### src/rtl/match_game_pkg.sv
// Shared definitions for the card-matching game engine.
//   - state encodings (legacy 3-bit constants, consumed by display blocks)
//   - direction encoding and the packed move-key bundle
//   - one_hot4: true when exactly one of four key pulses is set
package match_game_pkg;

  localparam logic [2:0] ST_IDLE  = 3'd0;
  localparam logic [2:0] ST_PICK1 = 3'd1;
  localparam logic [2:0] ST_PICK2 = 3'd2;
  localparam logic [2:0] ST_SHOW  = 3'd3;
  localparam logic [2:0] ST_DONE  = 3'd4;

  typedef enum logic [1:0] {DIR_UP, DIR_DOWN, DIR_LEFT, DIR_RIGHT} dir_t;

  typedef struct packed {
    logic up;
    logic down;
    logic left;
    logic right;
  } move_t;

  function automatic logic one_hot4(input logic [3:0] v);
    return $countones(v) == 1;
  endfunction

endpackage

### src/rtl/match_game_core_cursor_ctrl.sv
// Cursor controller: row/column registers driven by single-cycle key pulses.
// Ports:
//   clock, reset   : clock, synchronous active-high reset
//   clear          : synchronous return to cell 0 (game restart)
//   en             : moves honoured only while high
//   key_*          : move pulses; two or more in one cycle are discarded
//   cursor         : row*COLS+col
module cursor_ctrl
  import match_game_pkg::*;
#(
  parameter int ROWS = 6,
  parameter int COLS = 6,
  parameter int WRAP = 1,
  parameter int AW   = $clog2(ROWS*COLS)
)(
  input  logic          clock,
  input  logic          reset,
  input  logic          clear,
  input  logic          en,
  input  logic          key_up,
  input  logic          key_down,
  input  logic          key_left,
  input  logic          key_right,
  output logic [AW-1:0] cursor
);

  localparam int RW = (ROWS > 1) ? $clog2(ROWS) : 1;
  localparam int CW = (COLS > 1) ? $clog2(COLS) : 1;
  localparam logic [RW-1:0] RMAX = RW'(ROWS-1);
  localparam logic [CW-1:0] CMAX = CW'(COLS-1);

  logic [RW-1:0] row, row_nx;
  logic [CW-1:0] col, col_nx;
  move_t         mv;

  assign mv = '{up: key_up, down: key_down, left: key_left, right: key_right};

  always_comb begin
    row_nx = row;
    col_nx = col;
    if (en && one_hot4(mv)) begin
      if (mv.up)
        row_nx = (row == '0)   ? ((WRAP != 0) ? RMAX : '0)   : row - RW'(1);
      else if (mv.down)
        row_nx = (row == RMAX) ? ((WRAP != 0) ? '0   : RMAX) : row + RW'(1);
      else if (mv.left)
        col_nx = (col == '0)   ? ((WRAP != 0) ? CMAX : '0)   : col - CW'(1);
      else
        col_nx = (col == CMAX) ? ((WRAP != 0) ? '0   : CMAX) : col + CW'(1);
    end
  end

  always_ff @(posedge clock) begin
    if (reset || clear) begin
      row <= '0;
      col <= '0;
    end else begin
      row <= row_nx;
      col <= col_nx;
    end
  end

  // row*COLS never exceeds N-COLS, so AW bits hold the product.
  assign cursor = AW'(row) * AW'(COLS) + AW'(col);

endmodule

### src/rtl/match_game_core.sv
// Memory card-matching game engine.
// Holds a ROWS x COLS board, moves a cursor, reveals two picks, compares them
// in the select cycle, and tracks matched pairs, attempts and game over.
// Ports:
//   clock, reset             : clock, synchronous active-high reset
//   start                    : start/restart pulse (IDLE/DONE only)
//   key_up/down/left/right   : cursor move pulses
//   key_sel                  : select pulse
//   load_en/addr/val         : board write port (IDLE/DONE only)
//   rd_addr / rd_val         : combinational display read port
//   face_up, matched         : per-cell masks
//   cursor, card1_loc, card2_loc, state, pairs, tries, game_over : status
module match_game_core
  import match_game_pkg::*;
#(
  parameter int ROWS = 6,
  parameter int COLS = 6,
  parameter int VW   = 5,
  parameter int HOLD = 50_000_000,
  parameter int WRAP = 1,
  localparam int N   = ROWS*COLS,
  localparam int AW  = $clog2(N),
  localparam int MW  = $clog2(N/2+1)
)(
  input  logic          clock,
  input  logic          reset,
  input  logic          start,
  input  logic          key_up,
  input  logic          key_down,
  input  logic          key_left,
  input  logic          key_right,
  input  logic          key_sel,
  input  logic          load_en,
  input  logic [AW-1:0] load_addr,
  input  logic [VW-1:0] load_val,
  input  logic [AW-1:0] rd_addr,
  output logic [VW-1:0] rd_val,
  output logic [N-1:0]  face_up,
  output logic [N-1:0]  matched,
  output logic [AW-1:0] cursor,
  output logic [AW-1:0] card1_loc,
  output logic [AW-1:0] card2_loc,
  output logic [2:0]    state,
  output logic [MW-1:0] pairs,
  output logic [15:0]   tries,
  output logic          game_over
);

  localparam int HW = (HOLD > 1) ? $clog2(HOLD) : 1;
  localparam logic [HW-1:0] HOLD_LAST = HW'(HOLD-1);
  localparam logic [AW:0]   N_W       = (AW+1)'(N);
  localparam logic [MW-1:0] HALF      = MW'(N/2);

  logic [VW-1:0] board [N];
  logic [HW-1:0] hold_cnt;
  logic          idle_like, in_play, restart, load_ok, sel_ok, cmp_eq;

  assign idle_like = (state == ST_IDLE) || (state == ST_DONE);
  assign in_play   = (state == ST_PICK1) || (state == ST_PICK2) || (state == ST_SHOW);
  assign restart   = start && idle_like;
  assign load_ok   = load_en && idle_like && ({1'b0, load_addr} < N_W);
  // Select always acts on the pre-move cursor; the register still moves.
  assign sel_ok    = key_sel && !face_up[cursor];
  assign cmp_eq    = board[card1_loc] == board[cursor];

  cursor_ctrl #(.ROWS(ROWS), .COLS(COLS), .WRAP(WRAP), .AW(AW)) u_cursor (
    .clock     (clock),
    .reset     (reset),
    .clear     (restart),
    .en        (in_play),
    .key_up    (key_up),
    .key_down  (key_down),
    .key_left  (key_left),
    .key_right (key_right),
    .cursor    (cursor)
  );

  // Board contents survive reset; only the loader writes them.
  always_ff @(posedge clock) begin
    if (load_ok) board[load_addr] <= load_val;
  end

  assign rd_val = ({1'b0, rd_addr} < N_W) ? board[rd_addr] : '0;

  always_ff @(posedge clock) begin
    if (reset) begin
      state     <= ST_IDLE;
      card1_loc <= '0;
      card2_loc <= '0;
      face_up   <= '0;
      matched   <= '0;
      pairs     <= '0;
      tries     <= '0;
      hold_cnt  <= '0;
    end else begin
      unique case (state)
        ST_IDLE, ST_DONE: begin
          if (start) begin
            state   <= ST_PICK1;
            face_up <= '0;
            matched <= '0;
            pairs   <= '0;
            tries   <= '0;
          end
        end
        ST_PICK1: begin
          if (sel_ok) begin
            card1_loc       <= cursor;
            face_up[cursor] <= 1'b1;
            state           <= ST_PICK2;
          end
        end
        ST_PICK2: begin
          if (sel_ok) begin
            card2_loc       <= cursor;
            face_up[cursor] <= 1'b1;
            hold_cnt        <= '0;
            if (tries != 16'hFFFF) tries <= tries + 16'd1;
            if (cmp_eq) begin
              matched[card1_loc] <= 1'b1;
              matched[cursor]    <= 1'b1;
              pairs              <= pairs + MW'(1);
              state              <= (pairs + MW'(1) == HALF) ? ST_DONE : ST_PICK1;
            end else begin
              state <= ST_SHOW;
            end
          end
        end
        ST_SHOW: begin
          // hold_cnt starts at 0 on entry, so SHOW lasts exactly HOLD cycles.
          if (hold_cnt == HOLD_LAST) begin
            face_up[card1_loc] <= 1'b0;
            face_up[card2_loc] <= 1'b0;
            state              <= ST_PICK1;
          end else begin
            hold_cnt <= hold_cnt + HW'(1);
          end
        end
        default: state <= ST_IDLE;
      endcase
    end
  end

  assign game_over = (state == ST_DONE);

endmodule

### config.mk
export PLATFORM = ihp-sg13g2
export DESIGN_NAME = match_game_core
export DESIGN_NICKNAME = d
export VERILOG_FILES = /design/src/rtl/match_game_pkg.sv /design/src/rtl/match_game_core_cursor_ctrl.sv /design/src/rtl/match_game_core.sv
export SDC_FILE = /design/constraint.sdc
export NUM_CORES = 1
export LEC_CHECK = 0
export BUFFER_PORTS_ARGS = -buffer_cell sg13g2_buf_2
export CAP_MARGIN = 20
export CORE_MARGIN = 30
export CORE_UTILIZATION = 30
export DETAILED_ROUTE_END_ITERATION = 10
export PLACE_DENSITY = 0.55
export SLEW_MARGIN = 20
export SYNTH_ARGS = -nofsm -noshare
export SYNTH_HDL_FRONTEND = slang
export SYNTH_SLANG_ARGS = --single-unit
### constraint.sdc
create_clock -name clock -period 3.2 [get_ports clock]
set_input_delay 0.32 -clock clock [delete_from_list [all_inputs] [get_ports clock]]
set_output_delay 0.32 -clock clock [all_outputs]
set_load 0.01 [all_outputs]
Yosys cells after proc, flatten, opt, wreduce, memory -nomap -nowiden. Memory sizes are Yosys's and may differ from the RTL's. A register that Yosys moved wholly into a read port is not among the register bits. Index checks and enable logic that the tools add are counted.

Add/sub/neg operators: 11. Multipliers: 1. Magnitude comparators: 8. Equal/unequal tests: 19. Multiplexer cells: 45. Bitwise operators: 9. Reduce and logical (&&, ||, !) cells: 31.

Operators with widths (number): 36-bit two-way mux (5); 36-bit bitwise OR (3); 36-bit case mux with 3 select lines (1); 36-bit bitwise AND (2); 36-bit NOT (2); 36-bit case mux with 2 select lines (1); 26-bit two-way mux (2); 26-bit case mux with 2 select lines (1); 16-bit two-way mux (3); 3-bit two-way mux (13); 32-bit adder (1); 32-bit by 2-bit equality test with 1-bit output, second input constant (1); 16-bit case mux with 2 select lines (1); 26-bit by 1-bit adder with 26-bit output, second input constant (1); 26-bit equality test, second input constant (1); 6-bit by 7-bit < comparator with 1-bit output, second input constant (3); 5-bit two-way mux (4); 1-bit demux with 6-bit select (3); 6-bit by 1-bit greater-or-equal comparator with 1-bit output, second input constant (3); 16-bit by 1-bit adder with 16-bit output, second input constant (1); 16-bit inequality test, second input constant (1); 4-bit AND reduction (4); 6-bit < comparator, second input constant (2); 6-bit two-way mux (2); 27 further kinds (63).

Register bits after elaboration: 140. RAM bits: 180. Bits of input ports: 26. Word-level logic and storage cells: 135. Memories kept: 1.

Memory list: board (words 36, bits a word 5, read ports 3, clocked after Yosys merged registers in 1, wr ports 1, RTL line match_game_core.sv:54) `logic [VW-1:0] board [N];`.

Longest topological paths before layout. Gate-level depths: netlist of the first run.

Depth in word-level cells: 10. Mapped depth: 18. Mapped depth without buffers: 11.

Modules after synthesis. From an unflattened synthesis of the first run, not the netlist that was laid out.

Cells, all modules: 1972. Area, all modules: 37530.9 um2.

By module, submodules not included: match_game_core (instances 1, cells each 1893, area each 36447.8 um2, seq. area each 15676.4 um2); cursor_ctrl (instances 1, cells each 79, area each 1083.1 um2, seq. area each 293.9 um2).

Worst setup path after synthesis of the first run. Ideal clock, no wire load.

Path kind: register -> register. From: reg u_cursor.col[2]. To: reg tries[9]. Setup time: 0.126 ns. Data arrival time: 1.989 ns. Data required time: 3.074 ns. Setup slack: 1.085 ns. Stages on the path, launching flop included: 18. Buffers on the path: 7. Period minus slack after synthesis: 2.115 ns. Path through: dfrbpq_1 > buf_16 > xor2_1 > buf_8 > mux2_1 > buf_8 > a221oi_1 > a21o_1 > and4_1 > buf_4 > nand3_1 > buf_4 > nand2b_1 > a21o_1 > buf_8 > buf_8 > o21ai_1 > a21oi_1.

Longest elaborated chain between the ends: 7.

RTL lines: start, declared (RTL line match_game_core_cursor_ctrl.sv:33) `logic [CW-1:0] col, col_nx;`; start signal, assigned (RTL line match_game_core_cursor_ctrl.sv:59) `col <= col_nx;`; 6-bit by 3-bit adder with 6-bit output (RTL line match_game_core_cursor_ctrl.sv:64) `assign cursor = AW'(row) * AW'(COLS) + AW'(col);`; 1-bit binary-select mux with 6-bit select (RTL line match_game_core.sv:63) `assign sel_ok = key_sel && !face_up[cursor];`; 1-bit two-way mux (implied by the code) (RTL line match_game_core.sv:63); 1-bit zero test (RTL line match_game_core.sv:63); 1-bit logical AND (RTL line match_game_core.sv:63); 2-bit inequality test (no source line); 4-bit AND reduction (no source line); end signal, assigned (RTL line match_game_core.sv:118) `if (tries != 16'hFFFF) tries <= tries + 16'd1;`; end, declared (RTL line match_game_core.sv:45) `output logic [15:0] tries,`.

No other way between the ends. The select of a mux whose other input is x is not followed. A chain may end at the register's enable or synchronous reset.

Worst setup path after layout of the first run.
From: reg u_cursor.row[1]. To: reg matched[28].

Longest elaborated chain between the ends: 10. Elaborated cells between the ends (all ways): 20. Those cells by class: 1 x add/sub; 1 x mul; 2 x order compare; 3 x eq/ne; 7 x mux; 1 x bitwise; 4 x reduce/logical; 1 x memory.

RTL lines: start, declared (RTL line match_game_core_cursor_ctrl.sv:32) `logic [RW-1:0] row, row_nx;`; start signal, assigned (RTL line match_game_core_cursor_ctrl.sv:58) `row <= row_nx;`; 3-bit by 2-bit multiplier with 5-bit output (*) (RTL line match_game_core_cursor_ctrl.sv:64); 6-bit by 3-bit adder with 6-bit output (*) (RTL line match_game_core_cursor_ctrl.sv:64); 6-bit by 7-bit < comparator with 1-bit output (implied by the code) or 6-bit by 1-bit greater-or-equal comparator with 1-bit output (tied branches) (RTL line match_game_core.sv:121) `matched[cursor] <= 1'b1;`; 1-bit logical AND (implied by the code) (RTL line match_game_core.sv:121); 1-bit two-way mux (implied by the code) (RTL line match_game_core.sv:121); 1-bit demux with 6-bit select (RTL line match_game_core.sv:121); 36-bit bitwise OR (no source line); 36-bit two-way mux (RTL line match_game_core.sv:119) `if (cmp_eq) begin`; 36-bit two-way mux (RTL line match_game_core.sv:114) `if (sel_ok) begin`; 36-bit case mux with 2 select lines (RTL line match_game_core.sv:96) `unique case (state)`; end signal, assigned (RTL line match_game_core.sv:101) `matched <= '0;`; end signal, assigned by index (RTL line match_game_core.sv:120) `matched[card1_loc] <= 1'b1;`; end signal, assigned by index (RTL line match_game_core.sv:121); end, declared (RTL line match_game_core.sv:39) `output logic [N-1:0] matched,`.

Every way passes the cells marked *; elsewhere a longest branch is shown, timed or not. The select of a mux whose other input is x is not followed.

==> impl_metrics.yaml, run 1 <==
worst_setup_path:
  crit_type: "reg -> reg"
  end_kind: "flip-flop"
  required_ns: 3.35
  cp.arrival_ns: 3.07
  worstSetupStartpointType: "flip-flop"
  path_max_fanout: 8
sta:
  slew_viol_final: 0
  whs_ns: 0.288
  worst_pin_slew_ns: 0.671
  rsz0062_at_grt: "no"
  drv_fanout: 0
  fmax_mhz: 343
  setup_viol: 0
  fin_ws_ns: 0.283
  final.setup.tns_ns: 0
  layout_min_cycle_time_ns: 2.92
  fin_skew_ns: 0.00894
  slew_headroom_pct: 73.3
  fin_crit_sh_pct: 91.2
  hold_viol_final: 0
cells_and_area:
  utilization_pct: 34.3
  final.fill_count: 8085
  nets: 2643
  multi_input_comb_area_um2: 19000
  syn_to_final_growth_pct: 13.8
  drive_above_1_share_pct: 9.19
  seq_area_um2: 16000
  diodes: 0
placed_design:
  globalplace.congestion: 0.541
  dp_slack_ns: 0.297
  dp_hpwl_um: 83400
  io_buffer_count: 145
yosys:
  ys_warn_count: 1
  seq_area_frac_synth_pct: 41.8
  synth_area_per_cell_um2: 17.8
  synthTopCellsByArea: "dfrbpq_1, mux2_1, mux4_1, a21oi_1, buf_1"
  ys.flop_type: "dfrbpq_1"
  synth_seq_cells: 326
  synth_top_cell_area_share_pct: 41.8
  yosys.cell_types.count: 37
  synthCells: 2146
  yosys.area.top_type: "dfrbpq_1"
  synth.cell_area_um2: 38200
global_route:
  grt_max_degree: 9
  antenna_found_initial: 0
  first_global_vias: 17731
  track_usage_pct: 7.63
  grt_pass1_wl_um: 148000
  overflow: 0
cts:
  cts_root_buffer: "buf_16"
  numCtsBuffers: 50
  cts.reportedPaths.clkPinSlew_ns: 0.03
  cts_repair_resize_count: 0
  cts_buffer_depth: 3
  clock_sinks: 326
  hold_buffers: 0
  cts_setup_buffers: 0
  clock_latency_ns: 0.29
  h-tree-depth: 3
  cts_tree: "built"
floorplanning:
  die_h_um: 417
  core_area_um2: 127000
  taps: 0
  io_pins: 146
  fp.dieW_um: 417
  rows: 94
  start_util_pct: 30.2
  die-area_um2: 174000
pwr:
  total_power_uw: 11200
  ir_drop_v: 0.00944
  p_leak_uw: 5.40
  powerDensity_nw_per_um2: 259
detailed_routing:
  vias: 17725
  ant_nets: 0
  wirelength_um: 104000
  wl_per_cell_um: 39.7
  viasPerCell: 6.76
  dr.pass1.iters: 5
  drt-initial-drc-count: 1109
  drcViolationCount: 0
outcome:
  status: "complete, no violations"
min_path:
  hp-class: "reg -> reg"
run:
  drv_cap: 0
## final timing paths
path	start	endpoint	slack, ns	cells past startpoint
worst max-delay path	u_cursor.row[1]	matched[28]	0.28	16
worst min-delay path	matched[6]	matched[6]	0.29	2
worst max register to register	u_cursor.row[1]	matched[28]	0.28	16
worst min register to register	matched[6]	matched[6]	0.29	2
## kinds of logic after synthesis
| family | count (synthesis) | synth area share, % |
|---|---|---|
| flops | 326 | 41.8 |
| simple gates | 648 | 15.1 |
| mux | 368 | 22.8 |
| buf+inv | 363 | 8.48 |
| xor+xnor | 35 | 1.33 |
| compound gates | 405 | 10.5 |
| other cells | 1 | 0.0190 |
## cells in the mapped netlist, drive strengths merged (40+ instances only)
library cell and n:
inv 80, a21oi 185, mux2 267, a22oi 76, mux4 101, nand2b 44, o21ai 102, nand2 131
nand3 85, nor2b 40, dfrbpq 326, nor3 88, nor2 125, buf 283
## layout by cell type (no fill, tap or decap), types with 17 or more instances in the layout
cell type | synthesis | final
xnor2_1 | 21 | 21
tiehi | 1 | 326
a22oi_1 | 76 | 76
nor3_1 | 84 | 84
inv_1 | 79 | 79
dfrbpq_1 | 326 | 326
a21o_1 | 17 | 17
nand2b_1 | 44 | 44
a221oi_1 | 25 | 25
mux4_1 | 101 | 101
o21ai_1 | 102 | 102
nand4_1 | 27 | 27
mux2_1 | 267 | 267
nand2_1 | 130 | 130
buf_1 | 183 | 207
nand3b_1 | 21 | 21
nand3_1 | 85 | 85
a21oi_1 | 184 | 184
nor2_1 | 122 | 122
buf_2 | 43 | 162
and2_1 | 37 | 37
buf_16 | 2 | 57
nor2b_1 | 40 | 40
## sequential cells by signal (all words and copies together) (netlist names), 5 cells and up, named ones only
name / flops
hold_cnt: 26
board: 180
face_up: 36
card2_loc: 6
tries: 16
pairs: 5
matched: 36
card1_loc: 6
## worst max-delay path: stages (launching register included)
cell	delay (ns)
dfrbpq_1	0.27
xor2_1	0.22
buf_1	0.21
buf_2	0.22
buf_1	0.22
mux2_1	0.21
a22oi_1	0.12
a21oi_1	0.10
or3_1	0.17
or3_1	0.15
a22oi_1	0.15
and4_1	0.21
buf_8	0.11
buf_2	0.10
buf_2	0.12
nand3_1	0.11
a21oi_1	0.09
## layout make-up
class | count | area share (%)
multi-input combinational | 1456 | 43.7
tie | 326 | 5.44
clock buffer | 57 | 5.95
timing repair buffer | 377 | 7.17
sequential | 326 | 36.7
inverter | 80 | 1.01
clock inverter | 1 | 0.0167
## through the flow
stage,cells,area [µm²]
after floorplan,2471,40600
after global placement,2565,40900
after detailed placement,2565,40900
after CTS,2623,43500
after global routing,2623,43500
final,2623,43500
## power by group
part / switching, µW / total [µW] / internal, µW
sequential: 238 / 6140 / 5900
combinational: 627 / 1200 / 573
clock: 1310 / 3900 / 2590
total: 2180 / 11200 / 9060
## per-layer routing
metal	vias up	global-route usage [%]	wire length (µm)
Metal1	8620	-	-
Metal4	22	0.174	4430
Metal3	616	13.4	50700
Metal2	8467	17.3	48800
Metal5	-	0	166
No activity file was read; power rests on OpenSTA's default activity.
==> inputs of run 2 (changes only) <==
Settings changed: MAX_ROUTING_LAYER set to Metal4.
Clock period 3.2 ns to 3.6 ns, I/O delays scaled along.
==> run 2 against run 1 <==
Against the previous run: hold slack improved by 0.0011 ns; total power decreased by 11%; critical path depth decreased by 2; maximum frequency decreased by 6.8%; non-clock buffer count decreased by 10; die area unchanged; critical path type unchanged; largest power group unchanged; highest routed layer is now Metal4.
==> impl_metrics.yaml, run 2 (same netlist as run 1, synthesis figures left out) <==
outcome:
  status: "complete, no violations"
sta:
  hold_viol_final: 0
  fmax_mhz: 319
  fin_ws_ns: 0.470
  slew_headroom_pct: 69.8
  setup_viol: 0
  slew_viol_final: 0
  drv_fanout: 0
  worst_pin_slew_ns: 0.757
  final.setup.tns_ns: 0
  fin_skew_ns: 0.00654
  rsz0062_at_grt: "no"
  fin_crit_sh_pct: 86.9
  whs_ns: 0.289
  layout_min_cycle_time_ns: 3.13
pwr:
  p_leak_uw: 5.40
  comb_power_share_pct: 10.5
  power.internal_uw: 8050
  power.share.switching_pct: 19.5
  seqPwrFrac_pct: 54.7
  power_frac_clock_pct: 34.8
  powerDensity_nw_per_um2: 231
  switchingPower_uw: 1950
  ir_drop_v: 0.00719
cts:
  cts_tree: "built"
  clock_sinks: 326
  clock_latency_ns: 0.29
  cts_root_buffer: "buf_16"
  cts.reportedPaths.clkPinSlew_ns: 0.02
  cts_buffer_depth: 3
  cts_setup_buffers: 0
  hold_buffers: 0
  cts_repair_resize_count: 0
  numCtsBuffers: 50
  h-tree-depth: 3
cells_and_area:
  regMostFlops: "board"
  diodes: 0
  most-common-layout-cells: "dfrbpq_1, tiehi, mux2_1"
  largest_reg_flops: 180
  nets: 2633
  reg_top3: "board: 180 flops, face_up: 36 flops, matched: 36 flops"
  drive_above_1_share_pct: 8.76
  syn_to_final_growth_pct: 13.5
placed_design:
  io_buffer_count: 145
  dp_hpwl_um: 84800
  dp_slack_ns: 0.513
  globalplace.congestion: 0.687
global_route:
  overflow: 0
  first_global_vias: 18038
  grt_pass1_wl_um: 149000
  grt_max_degree: 9
  track_usage_pct: 10.5
  antenna_found_initial: 0
min_path:
  min_path_cells: 2
  min_from: "matched[19]"
  hp-class: "reg -> reg"
  min_to: "matched[19]"
worst_setup_path:
  timing.rr.end: "pairs[4]"
  end_kind: "flip-flop"
  critical_path_depth: 14
  r2r-start: "u_cursor.col[2]"
  crit_type: "reg -> reg"
  required_ns: 3.77
  cp.arrival_ns: 3.30
  reg2reg_depth: 14
  cp_top_family: "simple AND/OR/NAND/NOR gates"
  reg2reg_slack_ns: 0.47
  path_buf_inv: 4
  crit_chain: "buf_1, xnor2_1, mux2_1, buf_2, buf_1, a221oi_1, a21oi_1, o21ai_1, nand4_1, xor2_1, and4_1, buf_2, nand4_1, mux2_1"
  path_max_fanout: 8
  cp_slowest_stage_delay_ns: 0.40
  slowest_stage: "and4_1"
  worstSetupStartpointType: "flip-flop"
detailed_routing:
  wl_per_cell_um: 39.9
  drt-initial-drc-count: 1210
  dr_wl_metal3_um: 50800
  vias: 17735
  viasPerCell: 6.79
  wl_metal4_um: 4840
  wirelength_um: 104000
  drcViolationCount: 0
  ant_nets: 0
  wl_metal2_um: 48700
  highest_layer: "Metal4"
  dr.pass1.iters: 5
floorplanning:
  fp.dieW_um: 417
  die_h_um: 417
  io_pins: 146
  die-area_um2: 174000
  taps: 0
  core_area_um2: 127000
  rows: 94
  start_util_pct: 30.2
run:
  drv_cap: 0
## run 2: stage by stage
stage | util, % | std cells | area, µm² | power [µW]
2_1_floorplan | - | 2471 | 40600 | 6260
3_3_place_gp | 32.2 | 2555 | 40700 | 6520
3_5_place_dp | 32.2 | 2555 | 40700 | 6540
4_1_cts | 34.2 | 2613 | 43300 | 10000
5_1_grt | 34.2 | 2613 | 43300 | 10300
6_report | 34.2 | 2613 | 43300 | 10000
## run 2: how the worst max path moves through the flow
stage / startpoint / slack (ns) / end
after CTS: u_cursor.col[2] / 0.49 / pairs[4]
after global routing: u_cursor.col[2] / 0.30 / pairs[4]
final: u_cursor.col[2] / 0.47 / pairs[4]
after floorplan: rd_addr[1] / 1.45 / rd_val[2]
after global placement: u_cursor.col[2] / 0.62 / pairs[3]
after detailed placement: u_cursor.col[2] / 0.51 / pairs[4]
## run 2: power by group through the flow
stage	clock network (µW)	logic, µW	registers (µW)
3_3_place_gp	0	1020	5500
2_1_floorplan	0	883	5370
4_1_cts	3500	1040	5470
3_5_place_dp	0	1030	5510
6_report	3480	1050	5470
5_1_grt	3630	1140	5490
## run 2: layer usage
metal   up-vias  GRT usage, %
Metal4        0         0.368
Metal1     8585             -
Metal5        -             -
Metal2     8512          17.2
Metal3      638          13.3
## run 2: area by class of cell
class                      count  area [µm²]
sequential                   326       16000
inverter                      80         441
timing repair buffer         367        2980
tie                          326        2370
clock inverter                 1        7.26
fill                        8120       83200
multi-input combinational   1456       19000
clock buffer                  57        2590
## run 2: tightest hold or removal path, delay by kind of cell, from the launching register on
family,cells,cell delay (ns)
AO/OA/AOI/OAI,1,0.05
buffers and inverters,1,0.03
flip-flops,1,0.17
==> inputs of run 3 (changes only) <==
Settings changed: BUFFER_PORTS_ARGS -buffer_cell sg13g2_buf_2 to not set, DONT_BUFFER_PORTS set to 1, PLACE_DENSITY 0.55 to 0.54.
==> run 3 against run 2 <==
Against the previous run: routed wire length is 1.2% lower; first-iteration DRC count is 3.3% higher; global-route usage is 0.083 points lower; sequential cell count stayed put; sequential power hardly changed; via count is 4.1% lower; largest cell class unchanged.
==> impl_metrics.yaml, run 3 (same netlist as run 1, synthesis figures left out) <==
cells_and_area:
  reg_top3: "board: 180 flops, face_up: 36 flops, matched: 36 flops"
  diodes: 0
  syn_to_final_growth_pct: 8.80
  most-common-layout-cells: "dfrbpq_1, tiehi, mux2_1"
  regMostFlops: "board"
  final.fill_count: 8081
  largest_reg_flops: 180
  drive_above_1_share_pct: 3.45
  nets: 2428
  stdcell_count: 2408
sta:
  worst_pin_slew_ns: 0.809
  fin_skew_ns: 0.0138
  setup_viol: 0
  fin_crit_sh_pct: 90.3
  slew_headroom_pct: 67.7
  rsz0062_at_grt: "no"
  layout_min_cycle_time_ns: 3.25
  slew_viol_final: 0
  final.setup.tns_ns: 0
  drv_fanout: 0
  whs_ns: 0.145
  fmax_mhz: 308
  hold_viol_final: 0
global_route:
  grt_max_degree: 74
  first_global_vias: 17026
  overflow: 0
  grt_pass1_wl_um: 146000
  track_usage_pct: 10.4
  antenna_found_initial: 0
min_path:
  hp-class: "in -> reg"
  min_from: "reset"
worst_setup_path:
  crit_start: "u_cursor.col[2]"
  path_max_fanout: 8
  r2r-start: "u_cursor.col[2]"
  required_ns: 3.76
  crit_type: "reg -> reg"
  cp.arrival_ns: 3.41
  slowest_stage: "and4_1"
  cp_slowest_stage_delay_ns: 0.41
  crit_chain: "xor2_1, buf_1, buf_2, buf_1, mux4_1, a22oi_1, a21oi_1, a221oi_1, nand4_1, xor2_1, and4_1, buf_4, buf_1, nand3_1, a21oi_1"
  worstSetupStartpointType: "flip-flop"
  reg2reg_slack_ns: 0.35
  crit_top_cell: "buf_1"
  end_kind: "flip-flop"
pwr:
  total_power_uw: 9920
  ir_drop_v: 0.00420
  powerDensity_nw_per_um2: 239
  p_leak_uw: 5.51
detailed_routing:
  viasPerCell: 7.06
  wl_metal2_um: 48700
  dr_wl_metal3_um: 49800
  drcViolationCount: 0
  wl_per_cell_um: 42.8
  dr.pass1.iters: 5
  wl_metal4_um: 4620
  drt-initial-drc-count: 1250
  vias: 17002
  wirelength_um: 103000
  ant_nets: 0
placed_design:
  dp_hpwl_um: 80600
  io_buffer_count: 0
  globalplace.congestion: 0.686
  placed_cells: 2346
cts:
  hold_buffers: 0
  cts_repair_resize_count: 0
  numCtsBuffers: 50
  cts.reportedPaths.clkPinSlew_ns: 0.03
  cts_root_buffer: "buf_16"
  h-tree-depth: 3
  cts_buffer_depth: 3
  clock_sinks: 326
  clock_latency_ns: 0.29
  cts_tree: "built"
floorplanning:
  fp.dieW_um: 417
  start_util_pct: 30.2
  die-area_um2: 174000
  die_h_um: 417
  io_pins: 146
  core_area_um2: 127000
  rows: 94
  taps: 0
outcome:
  status: "complete, no violations"
run:
  drv_cap: 0
-- run 3: layout make-up --
type,instances,area (µm²),share of cell area [%]
Inverter,80,441,1.06
Tie cell,326,2370,5.69
Timing Repair Buffer,162,1210,2.91
Multi-Input combinational cell,1456,19000,45.7
Clock buffer,57,2590,6.22
Clock inverter,1,7.26,0.0175
Sequential cell,326,16000,38.4
-- run 3: stage by stage --
stage | setup slack, ns | utilization (%) | area (µm²)
floorplan | 1.45 | - | 40600
global placement | 0.365 | 30.8 | 38900
detailed placement | 0.251 | 30.8 | 38900
CTS | 0.218 | 32.8 | 41500
global route | 0.0864 | 32.8 | 41600
finish | 0.348 | 32.8 | 41600
-- run 3: layer usage --
metal	share of wire [%]	global-route usage (%)	vias up
Metal1	-	-	8180
Metal2	47	17.4	8141
Metal3	48	13.1	681
Metal4	4.5	0.223	0
Metal5	0	-	-
-- run 3: power by group --
part	total [µW]	internal [µW]	switching [µW]
clock	3490	2300	1180
sequential	5490	5250	243
combinational	950	473	477
-- run 3: repair_timing --
item | CTS | global route
setup buffers | 0 | 4
endpoints found under the hold margin | 0 | 0
setup endpoints to repair | 0 | 7
-- run 3: worst paths after layout --
check           endpoint  cells after the start
min             tries[6]                      1
min reg2reg  matched[14]                      2
max          matched[31]                     15
max reg2reg  matched[31]                     15
-- run 3: critical path, delay by kind of cell (launching register included) --
kind	cells	cell delay (ns)
xor gates and xnor gates	2	0.61
AOI/OAI and AO/OA	4	0.38
and+or+nand+nor	3	0.71
DFF	1	0.23
muxes	1	0.18
buffers and inverters	5	1.00
